**src/rtl/tdm_env_pkg.sv**
```systemverilog
// Shared constants for the TDM envelope stage: default widths and the 3-bit
// envelope state encoding used by both the stage and its step logic.
package tdm_env_pkg;

  localparam int D_W_DEF        = 16;
  localparam int ENV_W_DEF      = 16;
  localparam int VOICE_BITS_DEF = 2;
  localparam int NUM_VOICES_DEF = 4;

  localparam logic [2:0] ST_IDLE    = 3'd0;
  localparam logic [2:0] ST_ATTACK  = 3'd1;
  localparam logic [2:0] ST_DECAY   = 3'd2;
  localparam logic [2:0] ST_SUSTAIN = 3'd3;
  localparam logic [2:0] ST_RELEASE = 3'd4;

endpackage

```
**src/rtl/tdm_env_step.sv**
```systemverilog
// Combinational ADSR step for one TDM slot: next state and envelope from the
// stored state/envelope, gate and rates. Define TDM_ENV_RETRIGGER_EN for hard
// retrigger (envelope restarts from zero when re-gated during release).
module tdm_env_step
  import tdm_env_pkg::*;
#(
  parameter int ENV_W = ENV_W_DEF
) (
  input  logic [2:0]       state_i,
  input  logic [ENV_W-1:0] env_i,
  input  logic             gate_i,
  input  logic [ENV_W-1:0] attack_rate,
  input  logic [ENV_W-1:0] decay_rate,
  input  logic [ENV_W-1:0] release_rate,
  input  logic [ENV_W-1:0] sustain_level,
  output logic [2:0]       state_o,
  output logic [ENV_W-1:0] env_o
);

  localparam logic [ENV_W-1:0] ENV_MAX = '1;

  logic [ENV_W-1:0] atk_base;
  logic [ENV_W:0]   atk_sum;
  logic [ENV_W-1:0] atk_env;
  logic [ENV_W-1:0] dec_diff;
  logic [ENV_W-1:0] dec_env;
  logic [ENV_W-1:0] rel_env;

  always_comb begin
    atk_base = env_i;
`ifdef TDM_ENV_RETRIGGER_EN
    if (state_i == ST_RELEASE) atk_base = '0;
`endif
    atk_sum  = {1'b0, atk_base} + {1'b0, attack_rate};
    atk_env  = atk_sum[ENV_W] ? ENV_MAX : atk_sum[ENV_W-1:0];
    // dec_diff only meaningful while env_i is above the sustain level
    dec_diff = env_i - sustain_level;
    dec_env  = (dec_diff <= decay_rate) ? sustain_level : env_i - decay_rate;
    rel_env  = (env_i > release_rate) ? env_i - release_rate : '0;
  end

  always_comb begin
    state_o = ST_IDLE;
    env_o   = '0;
    if (!gate_i) begin
      if (state_i == ST_ATTACK || state_i == ST_DECAY ||
          state_i == ST_SUSTAIN || state_i == ST_RELEASE) begin
        env_o   = rel_env;
        state_o = (rel_env == '0) ? ST_IDLE : ST_RELEASE;
      end
    end else begin
      case (state_i)
        ST_IDLE, ST_RELEASE, ST_ATTACK: begin
          env_o   = atk_env;
          state_o = (atk_env == ENV_MAX) ? ST_DECAY : ST_ATTACK;
        end
        ST_DECAY: begin
          if (sustain_level >= env_i) begin
            env_o   = sustain_level;
            state_o = ST_SUSTAIN;
          end else begin
            env_o   = dec_env;
            state_o = (dec_env == sustain_level) ? ST_SUSTAIN : ST_DECAY;
          end
        end
        ST_SUSTAIN: begin
          env_o   = sustain_level;
          state_o = ST_SUSTAIN;
        end
        default: begin
          env_o   = '0;
          state_o = ST_IDLE;
        end
      endcase
    end
  end

endmodule

```
**src/rtl/tdm_env_stage.sv**
```systemverilog
// Time-multiplexed ADSR envelope stage: per-voice state/envelope storage,
// signed sample scaling and registered outputs. Optional TDM_ENV_RETRIGGER_EN.
module tdm_env_stage
  import tdm_env_pkg::*;
#(
  parameter int D_W        = D_W_DEF,
  parameter int ENV_W      = ENV_W_DEF,
  parameter int NUM_VOICES = NUM_VOICES_DEF,
  parameter int VOICE_BITS = VOICE_BITS_DEF
) (
  input  logic                  sys_clk,
  input  logic                  sys_rst_n,
  input  logic [VOICE_BITS-1:0] vin,
  input  logic [D_W-1:0]        din,
  input  logic                  gate_i,
  input  logic [ENV_W-1:0]      attack_rate,
  input  logic [ENV_W-1:0]      decay_rate,
  input  logic [ENV_W-1:0]      release_rate,
  input  logic [ENV_W-1:0]      sustain_level,
  output logic [D_W-1:0]        dout,
  output logic [VOICE_BITS-1:0] vout,
  output logic                  en_o,
  output logic [NUM_VOICES-1:0] voice_active
);

  localparam int P_W = D_W + ENV_W + 1;

  logic [2:0]       state_q [NUM_VOICES];
  logic [2:0]       state_d [NUM_VOICES];
  logic [ENV_W-1:0] env_q   [NUM_VOICES];
  logic [ENV_W-1:0] env_d   [NUM_VOICES];

  logic [D_W-1:0]        dout_q, dout_d;
  logic [VOICE_BITS-1:0] vout_q, vout_d;
  logic                  en_q,   en_d;

  logic                  vin_ok;
  logic [2:0]            cur_state, nxt_state;
  logic [ENV_W-1:0]      cur_env,   nxt_env;
  logic signed [P_W-1:0] prod;
  logic [D_W-1:0]        scaled;

  generate
    if (NUM_VOICES >= (1 << VOICE_BITS)) begin : g_vin_full
      assign vin_ok = 1'b1;
    end else begin : g_vin_cmp
      assign vin_ok = ({{(32-VOICE_BITS){1'b0}}, vin} < 32'(NUM_VOICES));
    end
  endgenerate

  assign cur_state = vin_ok ? state_q[vin] : ST_IDLE;
  assign cur_env   = vin_ok ? env_q[vin]   : '0;

  tdm_env_step #(.ENV_W(ENV_W)) u_step (
    .state_i      (cur_state),
    .env_i        (cur_env),
    .gate_i       (gate_i),
    .attack_rate  (attack_rate),
    .decay_rate   (decay_rate),
    .release_rate (release_rate),
    .sustain_level(sustain_level),
    .state_o      (nxt_state),
    .env_o        (nxt_env)
  );

  // Envelope is treated as an unsigned Q0.ENV_W gain; scaling uses the pre-update value
  assign prod   = $signed({{(ENV_W+1){din[D_W-1]}}, din}) *
                  $signed({{(D_W+1){1'b0}}, cur_env});
  assign scaled = D_W'(prod >>> ENV_W);

  always_comb begin
    state_d = state_q;
    env_d   = env_q;
    if (vin_ok) begin
      state_d[vin] = nxt_state;
      env_d[vin]   = nxt_env;
    end
    vout_d = vin;
    dout_d = vin_ok ? scaled : '0;
    en_d   = vin_ok && (cur_state != ST_IDLE);
  end

  always_ff @(posedge sys_clk) begin
    if (!sys_rst_n) begin
      for (int i = 0; i < NUM_VOICES; i++) begin
        state_q[i] <= ST_IDLE;
        env_q[i]   <= '0;
      end
      dout_q <= '0;
      vout_q <= '0;
      en_q   <= 1'b0;
    end else begin
      state_q <= state_d;
      env_q   <= env_d;
      dout_q  <= dout_d;
      vout_q  <= vout_d;
      en_q    <= en_d;
    end
  end

  generate
    for (genvar i = 0; i < NUM_VOICES; i++) begin : g_active
      assign voice_active[i] = (state_q[i] != ST_IDLE);
    end
  endgenerate

  assign dout = dout_q;
  assign vout = vout_q;
  assign en_o = en_q;

endmodule

```
**config.mk**
```make
export PLATFORM = ihp-sg13g2
export DESIGN_NAME = tdm_env_stage
export DESIGN_NICKNAME = d
export VERILOG_FILES = /design/src/rtl/tdm_env_pkg.sv /design/src/rtl/tdm_env_step.sv /design/src/rtl/tdm_env_stage.sv
export SDC_FILE = /design/constraint.sdc
export NUM_CORES = 1
export LEC_CHECK = 0
export BUFFER_PORTS_ARGS = -buffer_cell sg13g2_buf_2
export CAP_MARGIN = 15
export CORE_MARGIN = 22
export CORE_UTILIZATION = 40
export CTS_CLUSTER_SIZE = 6
export DETAILED_ROUTE_END_ITERATION = 7
export GPL_ROUTABILITY_DRIVEN = 0
export SLEW_MARGIN = 0
export SYNTH_ARGS = -nofsm -noshare
export SYNTH_HDL_FRONTEND = slang
export SYNTH_SLANG_ARGS = --single-unit
```
**constraint.sdc**
```tcl
create_clock -name sys_clk -period 3.7 [get_ports sys_clk]
set_input_delay 0.185 -clock sys_clk [delete_from_list [all_inputs] [get_ports sys_clk]]
set_output_delay 0.185 -clock sys_clk [all_outputs]
set_load 0.005 [all_outputs]
```
==> out/results.txt, run 1 <==
Netlist cell types: 39
Final period util: 1.096
Critical path's slowest cell: xnor2_1
Num rows: 79
I/O pin total: 108
CP max stage delay: 0.23 ns
Synth-to-layout area growth: 29.31%
Status: finished, violations left
Chip height: 346.3 um
WL/cell: 22.51 um
Worst-Skew Late Latency: 0.23 ns
Min-delay worst type: input port to flop
Failing checks: fanout limit, setup timing
WL final: 99,640 um
Max cap viols: 0
Synth top area share: 0.1525
Synth Area per Inst: 11.22 um2
Inserted Clock Buffers: 17
Htree depth: 4
Cells on worst reg2reg path: 34
Antenna violations before repair: 4
Total leakage power: 2883 nW
Register area: 4676 um2
Area of the multi-input gates: 28,970 um2
R2r endpoint: env_q[23]$_SDFFE_PN0P_
Horiz. Die Dim: 346.3 um
Synthesis-stage register bit count: 95
Worst setup path end: dout[14]$_SDFF_PN0_
Largest net degree at the start of global routing: 17
Max-slew violations: 0
Hold Vio Cnt, Final: 0
Crit path time final: 4.055 ns
FMAX: 0.2466 GHz
Routed via count: 25,280
Ant diodes: 0
First-pass GRT wire length: 151,600 um
Final std cells w/o fill: 4,427
Post-synth top area cell: xnor2_1
Cells after Synth: 3,257
Ys flop type: dfrbpq_1
# DRC: 0
Seq/Total Area, Yosys: 0.1273
Final setup violation count: 77
Fillers: 5,636
PortBufs: 107
Post-Place Cells: 4,295
Core area: 90,160 um2
Worst setup SP type: input port
Grt ovf: 0
CP arrival: 4.16 ns
Setup TNS: -19.89 ns
Worst reg2reg startpoint: env_q[0]$_SDFFE_PN0P_
Initial Utilization: 0.4055
Final clock skew: 0.01010 ns
Detailed-route vias per instance: 5.710
Worst Setup End Kind: flop
CTS Root Cell: buf_16
Dpl hpwl: 84,350 um
# Taps: 0
Post-layout worst setup margin: -0.3549 ns
Synth warn: 1
Worst VDD drop: 10.09 mV
Placed Area: 44,380 um2
Metal2 wire length: 49,140 um
Worst-Margin Slew: 0.5051 ns
Clock sinks: 95
Max-fanout violation count: 1
Area of the mapped netlist: 36,560 um2
Initial detailed-routing violation count: 1,471
Post-route cell area: 47,270 um2
Metal4 wire len: 6478 um
Vias in the first global route: 24,060
Pwr Density: 168.5 nW/um2
Critical path required time: 3.81 ns
CP startpoint: vin[0]
Flop2flop setup slack: -0.33 ns
Setup CP Type: input port to flop
Synth area leaders: xnor2_1, dfrbpq_1, o21ai_1
Post-route ant nets: 0
GRT Util Overall: 0.1040
Max-slew headroom at the worst pin: 0.7986
Router iterations before antenna repair: 5
Clock tree buffer depth: 2
Clk pin slew, worst setup/hold paths: 0.03 ns
Metal3 wire length: 43,850 um
Share of layout cells above drive strength 1: 0.1064
Final nets: 4,513
CTS Hold Bufs: 0
Max Fanout on Critical Path: 8
Die footprint: 119,900 um2
Pwr Total: 7.964 mW
RSZ-0062 raised after global routing: true
CTS tree: done
CP most frequent cell: buf_1
cells in the mapped netlist (22+ instances only):
master / number
mux4_1: 22
buf_2: 59
nor4_1: 27
nor2b_1: 55
o21ai_1: 350
a22oi_1: 119
dfrbpq_1: 95
a21o_1: 73
or2_1: 60
nand2_1: 412
xor2_1: 136
and2_1: 102
a221oi_1: 42
nand4_1: 30
nand2b_1: 69
buf_4: 26
mux2_1: 39
nor3_1: 57
a21oi_1: 234
nand3_1: 66
xnor2_1: 384
buf_1: 265
nor2_1: 352
inv_1: 89
cell usage in the layout (no fill, tap or decap), types with 89 or more instances in the layout:
cell type	netlist	layout
nor2_1	352	299
a22oi_1	119	119
a21oi_1	234	176
o21ai_1	350	350
xor2_1	136	136
buf_1	265	1164
tiehi	1	95
inv_1	89	89
and2_1	102	100
nand2_1	412	398
buf_2	59	188
xnor2_1	384	384
registers in the layout, indices dropped and copies added (netlist names):
signal / count
state_q: 12
vout: 2
dout: 16
env_q: 64
en_o: 1
how the worst min path moves through the flow:
stage | start | endpoint | cells past startpoint
2_1_floorplan | state_q[10]$_SDFFE_PN0P_ | state_q[10]$_SDFFE_PN0P_ | 2
3_3_place_gp | state_q[7]$_SDFFE_PN0P_ | state_q[7]$_SDFFE_PN0P_ | 2
3_5_place_dp | state_q[7]$_SDFFE_PN0P_ | state_q[7]$_SDFFE_PN0P_ | 2
4_1_cts | sustain_level[14] | env_q[62]$_SDFFE_PN0P_ | 3
5_1_grt | sustain_level[14] | env_q[46]$_SDFFE_PN0P_ | 3
6_report | sustain_level[14] | env_q[46]$_SDFFE_PN0P_ | 3
metal layers:
metal   share of wire  track usage
Metal5         0.0016            0
Metal4          0.065     0.003227
Metal3           0.44       0.1701
Metal2           0.49       0.2509
critical path, delay by kind of cell:
| kind | cells | cell delay (ns) |
|---|---|---|
| XOR/XNOR | 5 | 0.83 |
| AO/OA/AOI/OAI | 12 | 1.47 |
| buffers and inverters | 8 | 0.77 |
| AND/OR/NAND/NOR | 7 | 0.68 |
| multiplexers | 1 | 0.22 |
report_power, final:
| part | internal (mW) | switching (mW) | total [mW] |
|---|---|---|---|
| sequential | 1.56 | 0.0315 | 1.59 |
| clock | 0.664 | 0.348 | 1.01 |
| combinational | 2.53 | 2.84 | 5.36 |
timing repair:
| action | CTS | global route |
|---|---|---|
| setup endpoints to repair | 81 | 86 |
| pin swaps | 93 | 178 |
| setup buffers | 64 | 66 |
| gates resized for setup | 55 | 191 |
metrics by stage:
stage          setup WS (ns)    util  hold slack, ns
2_1_floorplan        -0.1652       -          0.2911
4_1_cts              -0.2713  0.5088          0.2162
5_1_grt              -0.6647  0.5243          0.1983
3_5_place_dp         -0.6619  0.4923          0.3091
3_3_place_gp         -0.6050  0.4923          0.3095
6_report             -0.3549  0.5243          0.2496
layout make-up:
class	instances	share of cell area
multi-input cells	2710	0.6129
repair buffers	1420	0.2468
flip-flops and latches	95	0.09891
clock buffers	17	0.01631
tie cells	95	0.01459
inverters	89	0.01036
clock inverters	1	0.0001151
logic make-up after synthesis:
kind of cell              Yosys count  synth area share
other                               1         0.0001986
DFF                                95            0.1273
and+or+nand+nor                  1299            0.2954
AOI/OAI and AO/OA                 828            0.2263
muxes                              63           0.04338
buffers and inverters             451            0.1010
xor gates and xnor gates          520            0.2065
No activity file was read; power rests on OpenSTA's default activity.
==> run 2, diff against run 1 <==
--- a/config.mk
+++ b/config.mk
@@ -5,6 +5,7 @@
 export SDC_FILE = /design/constraint.sdc
 export NUM_CORES = 1
 export LEC_CHECK = 0
+export ABC_AREA = 1
 export BUFFER_PORTS_ARGS = -buffer_cell sg13g2_buf_2
 export CAP_MARGIN = 15
 export CORE_MARGIN = 22
==> run 2 against run 1 <==
  * The flow finishes with violations (fanout limit)
  * Setup slack better by 0.48 ns
  * Total power fell by 14%
  * Critical path type unchanged
  * Hold slack worse by 0.042 ns
  * Critical endpoint unchanged
  * Design area decreased by 11%
==> out/results.txt, run 2 <==
Post-layout worst setup margin: 0.1273 ns (+0.4823 ns)
Flop2flop setup slack: 0.17 ns (+0.50 ns)
Post-synth top area cell: nand2_1
Largest Register: env_q
Chip height: 336.3 um (-2.9%)
Crit path time final: 3.573 ns (-0.4823 ns)
CTS Root Cell: buf_16
Fillers: 5,547 (-1.6%)
Synthesis-stage register bit count: 95 (unchanged)
Worst setup SP type: input port
Core area: 84,940 um2 (-5.8%)
Pwr Density: 162.4 nW/um2 (-3.6%)
Synth-to-layout area growth: 23.79%
Top-count cell post-synth: nand2_1
Routed via count: 22,520 (-11%)
Worst-Margin Slew: 0.6628 ns (+0.1577 ns)
Horiz. Die Dim: 336.3 um (-2.9%)
DP Worst Slack: -0.2551 ns (+0.4068 ns)
Post-route ant nets: 0 (unchanged)
CP most frequent cell: nand2_2
Setup TNS: 0 ns (+19.89 ns)
Max Fanout on Critical Path: 8 (unchanged)
Synth Area per Inst: 10.20 um2 (-9.1%)
I/O pin total: 108 (unchanged)
First-pass GRT wire length: 130,000 um (-14%)
Netlist cell types: 37 (-5.1%)
Total leakage power: 2815 nW (-2.4%)
Num rows: 77 (-2.5%)
FMAX: 0.2799 GHz (+13%)
Post-route cell area: 42,300 um2 (-11%)
Max cap viols: 0 (unchanged)
Clock sinks: 95 (unchanged)
Final nets: 4,288 (-5.0%)
Detailed-route vias per instance: 5.359 (-6.2%)
Area of the mapped netlist: 34,170 um2 (-6.5%)
Router iterations before antenna repair: 5 (unchanged)
WL final: 86,720 um (-13%)
Largest net degree at the start of global routing: 17 (unchanged)
Final clock skew: 0.01697 ns (+0.006875 ns)
Dpl hpwl: 73,650 um (-13%)
Failing checks: fanout limit
Grt ovf: 0 (unchanged)
Synth warn: 1 (unchanged)
Setup CP Type: input port to flop
Max-fanout violation count: 1 (unchanged)
Critical path's slowest cell: xor2_1
Most frequent cells in the layout: buf_1, nand2_1, nor2_1
Inserted Clock Buffers: 17 (unchanged)
Initial Utilization: 0.4023 (-0.003146)
Synth area leaders: nand2_1, dfrbpq_1, nor2_1
CTS Hold Bufs: 0 (unchanged)
Worst VDD drop: 8.251 mV (-18%)
RSZ-0062 raised after global routing: true
List of most frequent post-synthesis cells: nand2_1, nor2_1, inv_1
Vias in the first global route: 20,860 (-13%)
Initial detailed-routing violation count: 1,199 (-18%)
Most common cell after layout, fill and taps aside: buf_1
Status: finished, violations left
Cells after Synth: 3,349 (+2.8%)
# Taps: 0 (unchanged)
CP max stage delay: 0.21 ns (-0.02 ns)
Ant diodes: 0 (unchanged)
Synth top area share: 0.1499 (-0.002554)
Worst-Skew Late Latency: 0.23 ns (about the same)
CP arrival: 3.67 ns (-0.49 ns)
PortBufs: 107 (unchanged)
# DRC: 0 (unchanged)
Final setup violation count: 0 (-100%)
Ys flop type: dfrbpq_1
Clk pin slew, worst setup/hold paths: 0.03 ns (about the same)
Die footprint: 113,100 um2 (-5.7%)
GRT Util Overall: 0.09633 (-0.007676)
Seq/Total Area, Yosys: 0.1362 (+0.008862)
Final std cells w/o fill: 4,202 (-5.1%)
Critical path required time: 3.80 ns (about the same)
Max-slew violations: 0 (unchanged)
Min-delay worst type: input port to flop
Htree depth: 4 (unchanged)
Final period util: 0.9656 (-0.1303)
Placed Area: 39,360 um2 (-11%)
WL/cell: 20.64 um (-8.3%)
Share of layout cells above drive strength 1: 0.1611 (+0.05472)
Antenna violations before repair: 0 (-4)
Post-Place Cells: 4,053 (-5.6%)
Max reg flops: 64 (unchanged)
Worst Setup End Kind: flop
Hold Vio Cnt, Final: 0 (unchanged)
Clock tree buffer depth: 2 (unchanged)
CTS tree: done
Max-slew headroom at the worst pin: 0.7357 (-0.06289)
[run 2: final timing paths]
kind	from	cells past startpoint	end
max reg2reg	env_q[19]$_SDFFE_PN0P_	36	dout[14]$_SDFF_PN0_
max	vin[0]	42	dout[14]$_SDFF_PN0_
min	sys_rst_n	3	state_q[3]$_SDFFE_PN0P_
min reg2reg	env_q[56]$_SDFFE_PN0P_	2	env_q[56]$_SDFFE_PN0P_
[run 2: layout make-up]
cell class	count	area (um2)	share of cell area
Sequential cell	95	4667	0.1103
Clock inverter	1	5.443	0.0001287
Clock buffer	17	771.1	0.01823
Multi-Input combinational cell	2760	26450	0.6252
Inverter	358	2019	0.04774
Timing Repair Buffer	876	7704	0.1821
Tie cell	95	689.5	0.01630
[run 2: cell families after synthesis]
family	synth area share
other cells	0.0002124
simple gates	0.4730
compound gates	0.1190
buf+inv	0.1137
flops	0.1362
xor+xnor	0.1580
[run 2: power by group]
group	switching (mW)	internal (mW)	total, mW
Clock	0.350	0.664	1.02
Sequential	0.0312	1.56	1.59
Combinational	2.37	1.89	4.26
[run 2: metrics by stage]
step,hold WS (ns),utilization,total power [mW]
floorplan,0.3130,-,4.487
global placement,0.3287,0.4634,5.532
detailed placement,0.3266,0.4634,5.590
CTS,0.1532,0.4728,6.641
global route,0.1893,0.4980,7.406
finish,0.2079,0.4980,6.872
[run 2: repair_timing]
item                       4_1_cts  5_1_grt
setup buffers                    1      133
pin swaps                        1      211
hold endpoints to repair         0        0
gates resized for setup          2      256
gates cloned                     0        0
setup endpoints to repair        8       85
[run 2: critical path: cells and delay by family]
| family | cells | cell delay [ns] |
|---|---|---|
| buffers and inverters | 6 | 0.47 |
| xor gates and xnor gates | 9 | 1.45 |
| and+or+nand+nor | 27 | 1.59 |
[run 2: layer usage]
| metal | vias to the layer above | routed length, um | global-route usage |
|---|---|---|---|
| Metal5 | - | 11 | 0 |
| Metal4 | 4 | 5672 | 0.003930 |
| Metal2 | 9788 | 44170 | 0.2355 |
| Metal1 | 12110 | - | - |
| Metal3 | 613 | 36870 | 0.1544 |
